==> src/rtl/stage4_field_serializer_if.sv <==
// Stage-4 serializer handshake bundle: header in (valid/ready), word stream out (valid/ready/last), status.
// slave = serializer side, master = stage-3 producer / downstream consumer side.
interface stage4_field_serializer_if #(
  parameter int HDR_BITS = 64,
  parameter int OUT_W    = 8,
  parameter int CNT_W    = 16
);
  logic [HDR_BITS-1:0] hdr_in;
  logic                in_valid;
  logic                in_ready;
  logic [OUT_W-1:0]    out_data;
  logic                out_valid;
  logic                out_ready;
  logic                out_last;
  logic                busy;
  logic [CNT_W-1:0]    frame_cnt;

  modport slave (
    input  hdr_in, in_valid, out_ready,
    output in_ready, out_data, out_valid, out_last, busy, frame_cnt
  );

  modport master (
    output hdr_in, in_valid, out_ready,
    input  in_ready, out_data, out_valid, out_last, busy, frame_cnt
  );
endinterface

==> src/rtl/stage4_field_serializer.sv <==
// Holds one header bundle and emits it MSB-first as OUT_W words, first word 1 cycle after capture; outputs hold while
// out_ready is low, in_ready only in IDLE or on last-word accept. STAGE4_XOR_CHECK_EN appends an XOR checksum word.
module stage4_field_serializer #(
  parameter int HDR_BITS = 64,
  parameter int OUT_W    = 8,
  parameter int CNT_W    = 16
) (
  input  logic                      clk,
  input  logic                      rst,
  stage4_field_serializer_if.slave  bus
);

  localparam int NW    = (HDR_BITS + OUT_W - 1) / OUT_W;
  localparam int PAD_W = NW * OUT_W;
`ifdef STAGE4_XOR_CHECK_EN
  localparam int NWORDS = NW + 1;
`else
  localparam int NWORDS = NW;
`endif
  localparam int IDX_W = (NWORDS > 1) ? $clog2(NWORDS) : 1;
  localparam logic [IDX_W-1:0] LAST_IDX = IDX_W'(NWORDS - 1);
`ifdef STAGE4_XOR_CHECK_EN
  localparam logic [IDX_W-1:0] DATA_LAST_IDX = IDX_W'(NW - 1);
`endif

  typedef enum logic {IDLE = 1'b0, SEND = 1'b1} state_t;

  state_t              state_q, state_d;
  logic [PAD_W-1:0]    hold_q, hold_d;
  logic [IDX_W-1:0]    idx_q, idx_d;
  logic [OUT_W-1:0]    out_data_q, out_data_d;
  logic                out_valid_q, out_valid_d;
  logic                out_last_q, out_last_d;
  logic [CNT_W-1:0]    cnt_q, cnt_d;
`ifdef STAGE4_XOR_CHECK_EN
  logic [OUT_W-1:0]    csum_q, csum_d;
`endif

  logic [PAD_W-1:0]    hdr_pad;
  logic                out_xfer;
  logic                in_rdy;
  logic                in_xfer;

  // Left-justify the bundle so padding zeros land in the LSBs of the final word.
  assign hdr_pad  = PAD_W'(bus.hdr_in) << (PAD_W - HDR_BITS);
  assign out_xfer = out_valid_q && bus.out_ready;
  assign in_rdy   = !rst && ((state_q == IDLE) ||
                             ((state_q == SEND) && out_xfer && out_last_q));
  assign in_xfer  = bus.in_valid && in_rdy;

  always_comb begin
    state_d     = state_q;
    hold_d      = hold_q;
    idx_d       = idx_q;
    out_data_d  = out_data_q;
    out_valid_d = out_valid_q;
    out_last_d  = out_last_q;
    cnt_d       = cnt_q;
`ifdef STAGE4_XOR_CHECK_EN
    csum_d      = csum_q;
`endif

    case (state_q)
      IDLE: begin
      end
      SEND: begin
        if (out_xfer) begin
          if (out_last_q) begin
            cnt_d       = cnt_q + CNT_W'(1);
            state_d     = IDLE;
            out_valid_d = 1'b0;
            out_last_d  = 1'b0;
            out_data_d  = '0;
          end else begin
            idx_d      = idx_q + IDX_W'(1);
            out_last_d = ((idx_q + IDX_W'(1)) == LAST_IDX);
            out_data_d = hold_q[PAD_W-1 -: OUT_W];
            hold_d     = hold_q << OUT_W;
`ifdef STAGE4_XOR_CHECK_EN
            csum_d     = csum_q ^ out_data_q;
            if (idx_q == DATA_LAST_IDX) begin
              out_data_d = csum_q ^ out_data_q;
            end
`endif
          end
        end
      end
      default: state_d = IDLE;
    endcase

    // A capture overrides the frame-end path so back-to-back frames have no bubble.
    if (in_xfer) begin
      state_d     = SEND;
      hold_d      = hdr_pad << OUT_W;
      out_data_d  = hdr_pad[PAD_W-1 -: OUT_W];
      idx_d       = '0;
      out_valid_d = 1'b1;
      out_last_d  = (LAST_IDX == '0);
`ifdef STAGE4_XOR_CHECK_EN
      csum_d      = '0;
`endif
    end
  end

  always_ff @(posedge clk) begin
    if (rst) begin
      state_q     <= IDLE;
      hold_q      <= '0;
      idx_q       <= '0;
      out_data_q  <= '0;
      out_valid_q <= 1'b0;
      out_last_q  <= 1'b0;
      cnt_q       <= '0;
`ifdef STAGE4_XOR_CHECK_EN
      csum_q      <= '0;
`endif
    end else begin
      state_q     <= state_d;
      hold_q      <= hold_d;
      idx_q       <= idx_d;
      out_data_q  <= out_data_d;
      out_valid_q <= out_valid_d;
      out_last_q  <= out_last_d;
      cnt_q       <= cnt_d;
`ifdef STAGE4_XOR_CHECK_EN
      csum_q      <= csum_d;
`endif
    end
  end

  assign bus.in_ready  = in_rdy;
  assign bus.out_data  = out_data_q;
  assign bus.out_valid = out_valid_q;
  assign bus.out_last  = out_last_q;
  assign bus.busy      = (state_q == SEND);
  assign bus.frame_cnt = cnt_q;

endmodule
==> src/flat_wrapper.sv <==
// flat-port wrapper written by rule: the top's interface ports become plain ports
module stage4_field_serializer_flat 
#(
  parameter int HDR_BITS = 64,
  parameter int OUT_W    = 8,
  parameter int CNT_W    = 16
)
  (clk, rst, bus_hdr_in, bus_in_valid, bus_out_ready, bus_in_ready, bus_out_data, bus_out_valid, bus_out_last, bus_busy, bus_frame_cnt);
  stage4_field_serializer_if #(.HDR_BITS(HDR_BITS), .OUT_W(OUT_W), .CNT_W(CNT_W)) bus_i ();
  input  logic clk;
  input  logic rst;
  input wire logic [$bits(bus_i.hdr_in)-1:0] bus_hdr_in;
  input wire logic [$bits(bus_i.in_valid)-1:0] bus_in_valid;
  input wire logic [$bits(bus_i.out_ready)-1:0] bus_out_ready;
  output wire logic [$bits(bus_i.in_ready)-1:0] bus_in_ready;
  output wire logic [$bits(bus_i.out_data)-1:0] bus_out_data;
  output wire logic [$bits(bus_i.out_valid)-1:0] bus_out_valid;
  output wire logic [$bits(bus_i.out_last)-1:0] bus_out_last;
  output wire logic [$bits(bus_i.busy)-1:0] bus_busy;
  output wire logic [$bits(bus_i.frame_cnt)-1:0] bus_frame_cnt;
  assign bus_i.hdr_in = bus_hdr_in;
  assign bus_i.in_valid = bus_in_valid;
  assign bus_i.out_ready = bus_out_ready;
  assign bus_in_ready = bus_i.in_ready;
  assign bus_out_data = bus_i.out_data;
  assign bus_out_valid = bus_i.out_valid;
  assign bus_out_last = bus_i.out_last;
  assign bus_busy = bus_i.busy;
  assign bus_frame_cnt = bus_i.frame_cnt;
  stage4_field_serializer #(.HDR_BITS(HDR_BITS), .OUT_W(OUT_W), .CNT_W(CNT_W)) u_core (.clk(clk), .rst(rst), .bus(bus_i));
endmodule
==> config.mk <==
export PLATFORM = ihp-sg13g2
export DESIGN_NAME = stage4_field_serializer_flat
export DESIGN_NICKNAME = d
export VERILOG_FILES = /design/src/rtl/stage4_field_serializer_if.sv /design/src/rtl/stage4_field_serializer.sv /design/src/flat_wrapper.sv
export SDC_FILE = /design/constraint.sdc
export NUM_CORES = 1
export LEC_CHECK = 0
export ABC_AREA = 1
export BUFFER_PORTS_ARGS = -buffer_cell sg13g2_buf_2
export CAP_MARGIN = 20
export CORE_UTILIZATION = 48
export CTS_CLUSTER_DIAMETER = 60
export CTS_CLUSTER_SIZE = 7
export DETAILED_ROUTE_END_ITERATION = 6
export PLACE_DENSITY = 0.76
export SLEW_MARGIN = 40
export SYNTH_ARGS = -nofsm -noshare
export SYNTH_HDL_FRONTEND = slang
export SYNTH_SLANG_ARGS = --single-unit
==> constraint.sdc <==
create_clock -name clk -period 1.45 [get_ports clk]
set_clock_uncertainty 0.05 [all_clocks]
set_input_delay 0.29 -clock clk [delete_from_list [all_inputs] [get_ports clk]]
set_output_delay 0.29 -clock clk [all_outputs]
set_load 0.03 [all_outputs]
; ---- Yosys cells after proc, flatten, opt, wreduce, memory -nomap -nowiden
; Cells that the tools add are included.
[classes]
add_sub_neg = 2
eq_ne = 2
mux = 17
bitwise_logic = 2
n_reduce_logical = 17
[ops]
columns = op, count
row1 = 64-bit 2-to-1 mux, 4
row2 = 8-bit 2-to-1 mux, 4
row3 = 16-bit by 1-bit adder with 16-bit output (second input constant), 1
row4 = 3-bit AND reduction, 4
row5 = 1-bit 2-to-1 mux, 9
row6 = 2-bit nonzero test, 3
row7 = 1-bit logical AND, 5
row8 = 2-bit AND reduction, 2
row9 = 3-bit by 1-bit adder with 3-bit output (second input constant), 1
row10 = 3-bit == test (second input constant), 1
row11 = 2-bit != test (second input constant), 1
row12 = 1-bit inverter, 2
row13 = 2-bit OR reduction, 1
row14 = 1-bit zero test, 1
row15 = 1-bit logical OR, 1
[word_totals]
register_bits = 86
in_bits = 68
elab_cells = 47

; ---- Logic depth before layout (Yosys ltp)
; Gate-level depths: netlist of the first run.
[logic_depth]
word_depth = 8
depth_mapped = 11
ltp_nobuf = 11

; ---- Least setup slack after synthesis of the first run
; Ideal clock, no wire load.
[synth_path]
kind = reg-to-reg
start = register u_core.state_q (netlist: u_core.bus.busy)
end = register u_core.hold_q[16]
setup_ns = 0.124
arrival_time_ns = 1.417
required_ns = 1.276
setup_slack_ns = -0.141
stages_incl_launch_ff = 12
path_buffers = 2
synth_period_minus_slack_ns = 1.591
path_cell_list = dfrbpq_1 nand3_1 nor2_2 inv_2 a21oi_2 nand2_2 inv_2 nor2_1 buf_4 buf_8 a221oi_1 nor2_1
[synth_between]
elab_chain_len = 7
word_cells_on_any_way = 11
cone_classes = eq/ne: 1 / mux: 1 / bitwise: 1 / reduce/logical: 8
[synth_rtl]
columns = element, line
row1 = "start, declared", stage4_field_serializer.sv:28  ; state_t state_q, state_d;
row2 = "start signal, assigned", stage4_field_serializer.sv:118  ; state_q <= state_d;
row3 = 1-bit logical AND (2 in a row), stage4_field_serializer.sv:48  ; ((state_q == SEND) && out_xfer && out_last_q));
row4 = 1-bit logical OR (*), stage4_field_serializer.sv:47  ; assign in_rdy = !rst && ((state_q == IDLE) ||
row5 = 1-bit logical AND (*), stage4_field_serializer.sv:47
row6 = net bus_in_ready, flat_wrapper.sv:15  ; output wire logic [$bits(bus_i.in_ready)-1:0] bus_in_ready;
row7 = 1-bit logical AND (*), stage4_field_serializer.sv:49  ; assign in_xfer = bus.in_valid && in_rdy;
row8 = 2-bit != test (no line) / 2-bit nonzero test (equally long branches), -
row9 = 3-bit AND reduction (no line), -
row10 = "end signal, assigned", stage4_field_serializer.sv:119  ; hold_q <= hold_d;
row11 = "end, declared", stage4_field_serializer.sv:29  ; logic [PAD_W-1:0] hold_q, hold_d;
; Mark *: on every way through the listed nets, which the timed path passes. The rest lies on a longest branch.
; A chain may end at the register's enable or synchronous reset.

; ---- Final worst setup path of the first run
[layout_path]
start = register u_core.state_q (netlist: u_core.bus.busy)
end = register u_core.cnt_q[11] (netlist: u_core.bus.frame_cnt[11])
[layout_between]
elab_chain_len = 1
[layout_rtl]
columns = element, line
row1 = 3-bit AND reduction (no line), -
row2 = "end signal, assigned", stage4_field_serializer.sv:124  ; cnt_q <= cnt_d;
row3 = "end, declared", stage4_field_serializer.sv:34  ; logic [CNT_W-1:0] cnt_q, cnt_d;
; Every way passes these cells.

==> results of run 1 <==
-- timing repair --
action | 4_1_cts | 5_1_grt
setup buffers | 0 | 15
gates resized for setup | 0 | 17
endpoints found under the setup margin | 0 | 68
endpoints found under the hold margin | 0 | 0
-- kinds of logic after synthesis --
logic type      Yosys count
compound gates           77
buf+inv                  49
other cells               1
simple gates            183
xor+xnor                  2
flops                    86
-- stage by stage --
step	TNS, ns	utilization, %	setup WS (ns)	total power (uW)	area [um^2]
floorplan	-3.78	-	-0.0983	3560	7800
global placement	-0.0665	62.3	-0.0211	3690	8860
detailed placement	-2.03	62.3	-0.0749	3700	8860
CTS	0	65.4	0.0290	5160	9310
global route	-0.126	66.7	-0.0394	5310	9490
finish	0	66.7	0.0849	5140	9490
-- cell type report --
class | count | area (um^2) | share of cell area (%)
flip-flops and latches | 86 | 4220 | 44.5
multi-input cells | 262 | 2570 | 27.1
repair buffers | 166 | 1500 | 15.8
tie cells | 86 | 624 | 6.58
clock buffers | 17 | 392 | 4.13
inverters | 22 | 123 | 1.30
clock inverters | 10 | 54.4 | 0.574
-- cell usage after synthesis --
| master | instances | share of area (%) |
|---|---|---|
| dfrbpq_1 | 86 | 59 |
| nor2_1 | 76 | 7.7 |
| nor2b_1 | 49 | 6.2 |
| a221oi_1 | 47 | 9.6 |
| nand2_1 | 22 | 2.2 |
| inv_1 | 20 | 1.5 |
| buf_1 | 18 | 1.8 |
| a22oi_1 | 17 | 2.6 |
| nor3_1 | 17 | 2.2 |
| a21oi_1 | 11 | 1.4 |
| nand3_1 | 9 | 1.1 |
| buf_2 | 4 | 0.51 |
| buf_8 | 3 | 0.99 |
| buf_4 | 2 | 0.41 |
| inv_2 | 2 | 0.20 |
| nand2_2 | 2 | 0.30 |
| nand4_1 | 2 | 0.30 |
| nor2b_2 | 2 | 0.36 |
| a21oi_2 | 1 | 0.20 |
| and2_1 | 1 | 0.13 |
| nand2b_1 | 1 | 0.13 |
| nor2_2 | 1 | 0.15 |
| nor4_2 | 1 | 0.30 |
| o21ai_1 | 1 | 0.13 |
| tiehi | 1 | 0.10 |
| xnor2_1 | 1 | 0.20 |
| xor2_1 | 1 | 0.20 |
-- critical path, stage by stage (launching register included) --
cell and delay (ns):
dfrbpq_2 0.19, nand3_1 0.13, nor2_2 0.11, buf_1 0.09
nand2_1 0.04, inv_1 0.05, nand2_2 0.06, nor2b_2 0.07
nand2_2 0.06, nor4_2 0.14, and2_1 0.14, nor2_1 0.04
nor3_1 0.07
-- placed cells by master (no fill, tap or decap), drive strengths merged, types with 12 or more instances in the layout --
master  netlist  routed
buf          27     183
tiehi         1      86
dfrbpq       86      86
nor2         77      77
nor2b        51      51
a221oi       47      47
inv          22      32
nand2        24      24
a22oi        17      17
nor3         17      17
a21oi        12      12
-- metal layers --
metal | track usage [%] | vias to the layer above | share of wire [%]
Metal1 | - | 1873 | -
Metal2 | 20.9 | 1516 | 55
Metal3 | 12.8 | 54 | 42
Metal4 | 0 | 0 | 2.1
Metal5 | 0 | - | 0
-- worst min-delay path by stage --
stage / from / slack (ns) / cells past startpoint / to
detailed placement: u_core.hold_q[15] / 0.25 / 2 / u_core.hold_q[15]
CTS: bus_in_valid / 0.07 / 3 / u_core.bus.busy
global placement: u_core.hold_q[39] / 0.24 / 2 / u_core.hold_q[39]
finish: bus_in_valid / 0.09 / 3 / u_core.bus.busy
global route: bus_hdr_in[0] / 0.08 / 3 / u_core.hold_q[8]
floorplan: u_core.hold_q[34] / 0.23 / 2 / u_core.hold_q[34]
-- power breakdown --
group / internal (uW) / switching (uW)
registers: 3310 / 27.1
clock network: 852 / 613
logic: 161 / 182
-- sequential cells by signal (all words and copies together) (netlist names) --
| register | flops |
|---|---|
| u_core.bus.out_last | 1 |
| u_core.bus.out_valid | 1 |
| u_core.hold_q | 56 |
| u_core.idx_q | 3 |
| u_core.bus.busy | 1 |
| u_core.bus.out_data | 8 |
| u_core.bus.frame_cnt | 16 |
==> run summary, run 1 <==
post-synthesis area per instance: 17.9 um^2
well tap count: 0
total length of routed Metal3 wires: 6260 um
netlist area before placement: 7140 um^2
critical path capture point type: flop
clock period minus worst slack: 1.37 ns
Iteration-0 DRC Markers: 195
DRT Pass-1 Iters: 4
number of H-tree levels: 4
fmax: 0.733 GHz
share of synthesized area occupied by flip-flops and latches: 59.0%
unrepaired setup endpoints after global routing: yes
total of fill cells in the finished design: 719
global routing usage summed across all routing layers: 8.20%
mux cell area share after synthesis: 0%
Register-to-Register Setup Slack: 0.08 ns
number of design rule violations left after detail routing: 0
count of warnings emitted by yosys: 1
maximum ir drop on the vdd rail: 10,500 uV
floorplan row count: 31
pins over their fanout limit: 1
placeable core region: 14,200 um^2
Inserted Clock Buffers: 17
CP arrival: 1.52 ns
wire length of the first global-routing pass: 23,000 um
Crit Path Category: reg2reg
wire length per cell: 22.7 um
post-synthesis simple-gate area fraction: 21.2%
Port Buffers: 95
DRT Wirelength: 14,700 um
Cells after DPL: 607
via count: 3,443
CP Max Fanout: 3
xor and xnor area share after synthesis: 0.407%
Max Slew Vio Count: 0
outcome: finished with violations
largest family of logic cells by synthesized area: simple AND/OR/NAND/NOR gates
source-to-sink clock delay at the later pin of the worst-skew pair: 0.34 ns
clock-pin transition on the worst setup and hold timing paths: 0.03 ns
number of routed nets with antenna violations: 0
synthesis-to-finish area growth: 32.9%
post-route fraction of the period consumed by the critical path: 94.1%
Worst Hold Slack: 0.0880 ns
fraction of final layout cells with drive strength greater than 1: 24.0%
source of the worst register-to-register timing path: u_core.bus.busy
Horiz. Die Dim: 157 um
worst-margin pin slew: 0.205 ns
initial standard-cell utilization of the core: 50.2%
total power divided by cell area: 542 nW/um^2
final setup violating endpoints: 0
count of non-filler cells in the finished layout: 649
post-detail-place hpwl: 11,700 um
Mapped Cells: 398
number of antenna cells inserted: 0
fraction of the mapped netlist area in compound gates: 13.9%
relative max-transition margin: 91.8%
worst setup path start: u_core.bus.busy
count of pins on the block boundary: 96
via density per instance: 5.31
die area: 24,600 um^2
FF+latch count, synth: 86
number of distinct standard cells referenced by the synthesized netlist: 27
failing checks: fanout limit
GP Congestion: 0.519
clock tree from TritonCTS: done
Critical R2R Capture: u_core.bus.frame_cnt[11]
total overflow reported by the global router: 0
DRT Metal2 WL: 8170 um
buffer type at the clock tree root: buf_4
number of hold violations in the final report: 0
hold crit path type: in2reg
number of nets in the layout: 709
required time of the worst setup path: 1.60 ns
Worst Setup Start Kind: flop
antenna violations before repair: 0
depth of the worst register-to-register path: 12
number of global-route vias before repair: 3,658
Lkg Pwr: 0.344 uW
total of hold buffers inserted after clock tree synthesis: 0
Vert. Die Dim: 157 um
max capacitance violation total: 0
Worst setup endpoint: u_core.bus.frame_cnt[11]
Metal4 WL post-DR: 307 um
clk buf depth: 2
largest net degree at the start of global routing: 17
TritonCTS Sinks: 86
Note: power is estimated with default switching activity, not from simulation.
==> run 2, diff against run 1 <==
--- a/config.mk
+++ b/config.mk
@@ -13,6 +13,7 @@
 export CTS_CLUSTER_SIZE = 7
 export DETAILED_ROUTE_END_ITERATION = 6
 export PLACE_DENSITY = 0.76
+export REMOVE_ABC_BUFFERS = 1
 export SLEW_MARGIN = 40
 export SYNTH_ARGS = -nofsm -noshare
 export SYNTH_HDL_FRONTEND = slang
==> run 2 against run 1 <==
- the run still ends with fanout limit unresolved
- die area unchanged
- non-clock buffer count up 10
- hold slack better by 0.0037 ns
- clock power about the same
- register-to-register slack about the same
- sequential share of layout area down 1.2 points
- clock-buffer cell count unchanged
- first-iteration DRC count down 6.2%
- critical path depth down 6
- critical endpoint is now bus_in_ready
==> run summary, run 2 (synthesis gave the netlist of run 1 again) <==
outcome: finished with violations
failing checks: fanout limit
count of pins on the block boundary: 96 (unchanged)
Inserted Clock Buffers: 17 (unchanged)
CP arrival: 1.05 ns (-0.47 ns)
pre-CTS setup slack: -0.0699 ns (+0.00497 ns)
number of global-route vias before repair: 3,567 (-2.5%)
total overflow reported by the global router: 0 (unchanged)
maximum ir drop on the vdd rail: 7030 uV (-33%)
post-detail-place hpwl: 11,300 um (-3.4%)
TritonCTS Sinks: 86 (unchanged)
source-to-sink clock delay at the later pin of the worst-skew pair: 0.33 ns (about the same)
Metal4 WL post-DR: 295 um (-3.9%)
final setup violating endpoints: 0 (unchanged)
initial standard-cell utilization of the core: 50.2% (unchanged)
Combinational Power Share: 7.4% (+0.7 points)
buffer type at the clock tree root: buf_4
clock network power share: 28.3% (-0.2 points)
number of hold violations in the final report: 0 (unchanged)
pins over their fanout limit: 1 (unchanged)
DRT Metal2 WL: 8120 um (-0.58%)
largest net degree at the start of global routing: 17 (unchanged)
DRT Pass-1 Iters: 4 (unchanged)
worst-margin pin slew: 0.190 ns (-0.0153 ns)
clock tree from TritonCTS: done
Top reg by flops: u_core.hold_q
Lkg Pwr: 0.334 uW (-2.8%)
via count: 3,452 (+0.26%)
total of hold buffers inserted after clock tree synthesis: 0 (unchanged)
placeable core region: 14,200 um^2 (unchanged)
net switching power: 832 uW (+1.3%)
via density per instance: 5.24 (-1.3%)
well tap count: 0 (unchanged)
Horiz. Die Dim: 157 um (unchanged)
fraction of final layout cells with drive strength greater than 1: 25.3% (+1.3 points)
relative max-transition margin: 92.4% (+0.61 points)
sequential share of power: 64.3% (-0.6 points)
maximum single-stage delay on the critical path: 0.19 ns (about the same)
number of nets in the layout: 719 (+1.4%)
most frequent standard cell in the layout excluding fill and tap cells: buf_2
wire length per cell: 22.3 um (-1.9%)
number of antenna cells inserted: 0 (unchanged)
number of H-tree levels: 4 (unchanged)
max capacitance violation total: 0 (unchanged)
critical path capture point type: primary output
synthesis-to-finish area growth: 36.2%
wire length of the first global-routing pass: 22,500 um (-2.0%)
Crit Path Category: reg2out
highest-count cells in the layout ignoring fill and taps: buf_2 (111), tiehi (86), dfrbpq_1 (85), nor2_1 (73), nor2b_1 (48)
number of design rule violations left after detail routing: 0 (unchanged)
hold crit path type: in2reg
setup slack of the critical path after layout: 0.0552 ns (-0.0297 ns)
number of routed nets with antenna violations: 0 (unchanged)
DRT Wirelength: 14,700 um (-0.40%)
clock-pin transition on the worst setup and hold timing paths: 0.03 ns (about the same)
CP Max Fanout: 3 (unchanged)
required time of the worst setup path: 1.11 ns (-0.49 ns)
Internal: 4360 uW (+0.79%)
unrepaired setup endpoints after global routing: yes
clock period minus worst slack: 1.39 ns (+0.0297 ns)
antenna violations before repair: 0 (unchanged)
Cells after DPL: 618 (+1.8%)
CP max-delay cell: dfrbpq_2
total length of routed Metal3 wires: 6250 um (-0.19%)
floorplan row count: 31 (unchanged)
fmax: 0.717 GHz (-2.1%)
Max Slew Vio Count: 0 (unchanged)
global routing usage summed across all routing layers: 8.01% (-0.20 points)
Iteration-0 DRC Markers: 183 (-6.2%)
GP Congestion: 0.507 (-2.2%)
critical path, cell by cell: nand3_1 -> nor2_2 -> inv_2 -> a21oi_2 -> buf_2 -> buf_8
number of flip-flops under the largest register name: 56 (unchanged)
post-route fraction of the period consumed by the critical path: 96.2% (+2.0 points)
depth of the worst register-to-register path: 11 (-1)
clk buf depth: 2 (unchanged)
Worst Setup Start Kind: flop
count of non-filler cells in the finished layout: 659 (+1.5%)
total of fill cells in the finished design: 708 (-1.5%)
switching power as a share of total power: 16.0% (+0.064 points)
total power divided by cell area: 533 nW/um^2 (-1.6%)
Port Buffers: 95 (unchanged)
Vert. Die Dim: 157 um (unchanged)
die area: 24,600 um^2 (unchanged)
post-route setup TNS: 0 ns (unchanged)
Hold Crit Depth: 3 (unchanged)
==> run 2: changes by cell type in the layout (fill, tap and decap cells not counted), sizes merged <==
cell  before  now
buf      183  193
==> run 2: metrics by stage <==
step,power [uW],hold slack [ns],cell area [um^2],utilization (%)
2_1_floorplan,3520,0.224,7490,-
3_3_place_gp,3710,0.240,8990,63.2
3_5_place_dp,3720,0.247,8990,63.2
4_1_cts,5190,0.0701,9480,66.6
5_1_grt,5350,0.0693,9730,68.4
6_report,5190,0.0917,9730,68.4
==> run 2: cell type report <==
class / instances / area [um^2] / area share [%]
clock buffers: 17 / 392 / 4.03
clock inverters: 10 / 54.4 / 0.560
inverters: 22 / 131 / 1.34
multi-input cells: 262 / 2570 / 26.4
flip-flops and latches: 86 / 4210 / 43.3
tie cells: 86 / 624 / 6.42
repair buffers: 176 / 1740 / 17.9
==> run 2: path summary, 6_finish.rpt <==
path / startpoint / to / slack, ns
max: u_core.bus.out_valid / bus_in_ready / 0.06
min: bus_in_valid / u_core.bus.busy / 0.09
max reg2reg: u_core.bus.out_valid / u_core.bus.out_data[1] / 0.07
min reg2reg: u_core.hold_q[37] / u_core.hold_q[37] / 0.25
==> run 2: per-layer routing <==
metal | up-vias | track usage (%) | share of wire (%)
Metal1 | 1891 | - | -
Metal5 | - | 0 | 0.075
Metal4 | 2 | 0.130 | 2.0
Metal2 | 1500 | 19.9 | 55
Metal3 | 59 | 12.8 | 43
==> run 2: what timing repair did <==
item                       4_1_cts  5_1_grt
pin swaps                        2       14
resized for setup                3       34
setup endpoints to repair        1       59
hold endpoints to repair         0        0
setup buffers                    4       12
==> run 2: power groups by stage <==
stage	Clock, uW	Sequential (uW)	Combinational (uW)
finish	1470	3330	383
floorplan	0	3370	144
CTS	1500	3330	352
global route	1600	3340	420
global placement	0	3370	341
detailed placement	0	3370	348
==> run 2: worst max-delay path: cells and delay by family, from the launching register on <==
kind            cells  cell delay [ns]
buf+inv             3             0.23
simple gates        2             0.23
flops               1             0.19
compound gates      1             0.07
==> run 3, diff against run 2 <==
==> constraint.sdc (replaced) <==
create_clock -name clk -period 1.45 [get_ports clk]
set_clock_uncertainty 0.05 [all_clocks]
set_input_delay 0.145 -clock clk [delete_from_list [all_inputs] [get_ports clk]]
set_output_delay 0.145 -clock clk [all_outputs]
set_load 0.03 [all_outputs]
==> run 3 against run 2 <==
- the run still ends with fanout limit unresolved
- cell count up 6.8%
- global-route usage is 0.82 points higher
- sequential share of layout area fell by 3.3 points
- power is 1.7% higher
- clock power about the same
- highest routed layer is now Metal4
==> run summary, run 3 (synthesis gave the netlist of run 1 again) <==
final design area excluding fillers: 10,500 um^2 (+8.1%)
post-detail-place hpwl: 11,800 um (+4.4%)
Hold Crit Depth: 3 (unchanged)
Cells after DPL: 606 (-1.9%)
Worst Setup Start Kind: flop
total of fill cells in the finished design: 643 (-9.2%)
Iteration-0 DRC Markers: 271 (+48%)
wire length of the first global-routing pass: 24,600 um (+9.4%)
largest net degree at the start of global routing: 17 (unchanged)
clock period minus worst slack: 1.40 ns (+0.00160 ns)
number of antenna cells inserted: 0 (unchanged)
TritonCTS Sinks: 86 (unchanged)
antenna violations before repair: 0 (unchanged)
DRT Pass-1 Iters: 4 (unchanged)
Top reg by flops: u_core.hold_q
worst-margin pin slew: 0.188 ns (-0.00193 ns)
Port Buffers: 95 (unchanged)
unrepaired setup endpoints after global routing: yes
fraction of final layout cells with drive strength greater than 1: 21.7% (-3.6 points)
floorplan row count: 31 (unchanged)
well tap count: 0 (unchanged)
DRT Wirelength: 16,400 um (+11%)
number of hold violations in the final report: 0 (unchanged)
total overflow reported by the global router: 0 (unchanged)
depth of the worst register-to-register path: 12 (+1)
count of pins on the block boundary: 96 (unchanged)
relative max-transition margin: 92.5% (about the same)
CP Max Fanout: 4 (+1)
post-route fraction of the period consumed by the critical path: 96.3% (+0.11 points)
number of routed nets with antenna violations: 0 (unchanged)
Crit Path Category: reg2reg
Vert. Die Dim: 157 um (unchanged)
max capacitance violation total: 0 (unchanged)
fmax: 0.716 GHz (-0.11%)
via count: 3,752 (+8.7%)
GP Congestion: 0.506 (-0.32%)
post-route setup TNS: 0 ns (unchanged)
Max Slew Vio Count: 0 (unchanged)
clk buf depth: 2 (unchanged)
most frequent standard cell in the layout excluding fill and tap cells: buf_2
number of nets in the layout: 764 (+6.3%)
Lkg Pwr: 0.306 uW (-8.3%)
Inserted Clock Buffers: 17 (unchanged)
global routing usage summed across all routing layers: 8.83% (+0.82 points)
number of H-tree levels: 4 (unchanged)
source of the worst register-to-register timing path: u_core.bus.busy
pins over their fanout limit: 1 (unchanged)
cell area after placement: 8800 um^2 (-2.2%)
hold crit path type: in2reg
wire length per cell: 23.2 um (+4.3%)
clock tree from TritonCTS: done
origin of the worst min-delay path: bus_hdr_in[33]
source-to-sink clock delay at the later pin of the worst-skew pair: 0.33 ns (about the same)
CP arrival: 1.55 ns (+0.50 ns)
number of design rule violations left after detail routing: 0 (unchanged)
placeable core region: 14,200 um^2 (unchanged)
total power divided by cell area: 502 nW/um^2 (-5.9%)
number of global-route vias before repair: 3,736 (+4.7%)
Worst Hold Slack: 0.0152 ns (-0.0765 ns)
hold worst-path end: u_core.hold_q[41]
failing checks: fanout limit
buffer type at the clock tree root: buf_4
final setup violating endpoints: 0 (unchanged)
Register-to-Register Setup Slack: 0.05 ns (-0.02 ns)
critical path capture point type: flop
required time of the worst setup path: 1.60 ns (+0.49 ns)
clock-pin transition on the worst setup and hold timing paths: 0.04 ns (about the same)
count of non-filler cells in the finished layout: 704 (+6.8%)
die area: 24,600 um^2 (unchanged)
via density per instance: 5.33 (+1.7%)
maximum ir drop on the vdd rail: 14,600 uV (+110%)
pre-CTS setup slack: -0.283 ns (-0.213 ns)
number of flip-flops under the largest register name: 56 (unchanged)
initial standard-cell utilization of the core: 50.2% (unchanged)
outcome: finished with violations
Critical R2R Capture: u_core.bus.frame_cnt[11]
Horiz. Die Dim: 157 um (unchanged)
highest-count cells in the layout ignoring fill and taps: buf_2 (105), dfrbpq_1 (86), tiehi (86), nor2_1 (72), dlygate4sd3_1 (56)
setup slack of the critical path after layout: 0.0536 ns (-0.00160 ns)
synthesis-to-finish area growth: 47.3%
[run 3: metal layers]
metal	up-vias	routed length [um]	global-route usage, %
Metal5	-	0	0
Metal4	0	488	0.0371
Metal3	108	6260	12.0
Metal2	1659	9610	24.7
Metal1	1985	-	-
[run 3: cell type report]
cell class | instances | area [um^2] | share of cell area [%]
inverters | 22 | 129 | 1.22
tie cells | 86 | 624 | 5.94
clock inverters | 10 | 54.4 | 0.518
multi-input cells | 262 | 2570 | 24.5
clock buffers | 17 | 392 | 3.73
repair buffers | 221 | 2530 | 24.1
flip-flops and latches | 86 | 4210 | 40.1
[run 3: worst max path at each step]
stage | to | start | slack [ns] | cells past startpoint
2_1_floorplan | u_core.hold_q[16] | u_core.bus.busy | -1.14 | 9
3_3_place_gp | u_core.hold_q[55] | bus_out_ready | 0.04 | 8
3_5_place_dp | u_core.hold_q[32] | bus_out_ready | -0.28 | 15
4_1_cts | u_core.hold_q[32] | u_core.bus.out_valid | 0.007 | 14
5_1_grt | u_core.bus.frame_cnt[11] | u_core.bus.busy | -0.04 | 12
6_report | u_core.bus.frame_cnt[11] | u_core.bus.busy | 0.05 | 12
[run 3: critical path: stages, from the launching register on]
cell	delay [ns]
dfrbpq_1	0.18
nand3_1	0.11
nor2_2	0.09
buf_2	0.10
nand2_2	0.05
inv_2	0.04
nand2_2	0.05
nor2b_2	0.08
nand2_2	0.09
nor4_2	0.15
and2_1	0.14
nor2_2	0.05
nor3_2	0.09
[run 3: what timing repair did]
action                                  4_1_cts  5_1_grt
hold buffers                                 54        2
gates resized for setup                       8       31
endpoints found under the setup margin       17       37
pin swaps                                     4       12
setup buffers                                 5       11
endpoints found under the hold margin        54        2
[run 3: metrics by stage]
step,util [%],total power [uW]
after global routing,73.9,5450
after detailed placement,61.8,3690
after global placement,61.7,3680
after CTS,71.7,5260
after floorplan,-,3520
final,73.9,5280
[run 3: power breakdown]
part           internal [uW]  switching [uW]
logic                    268             209
registers               3310            26.4
clock network            852             613
total                   4430             848
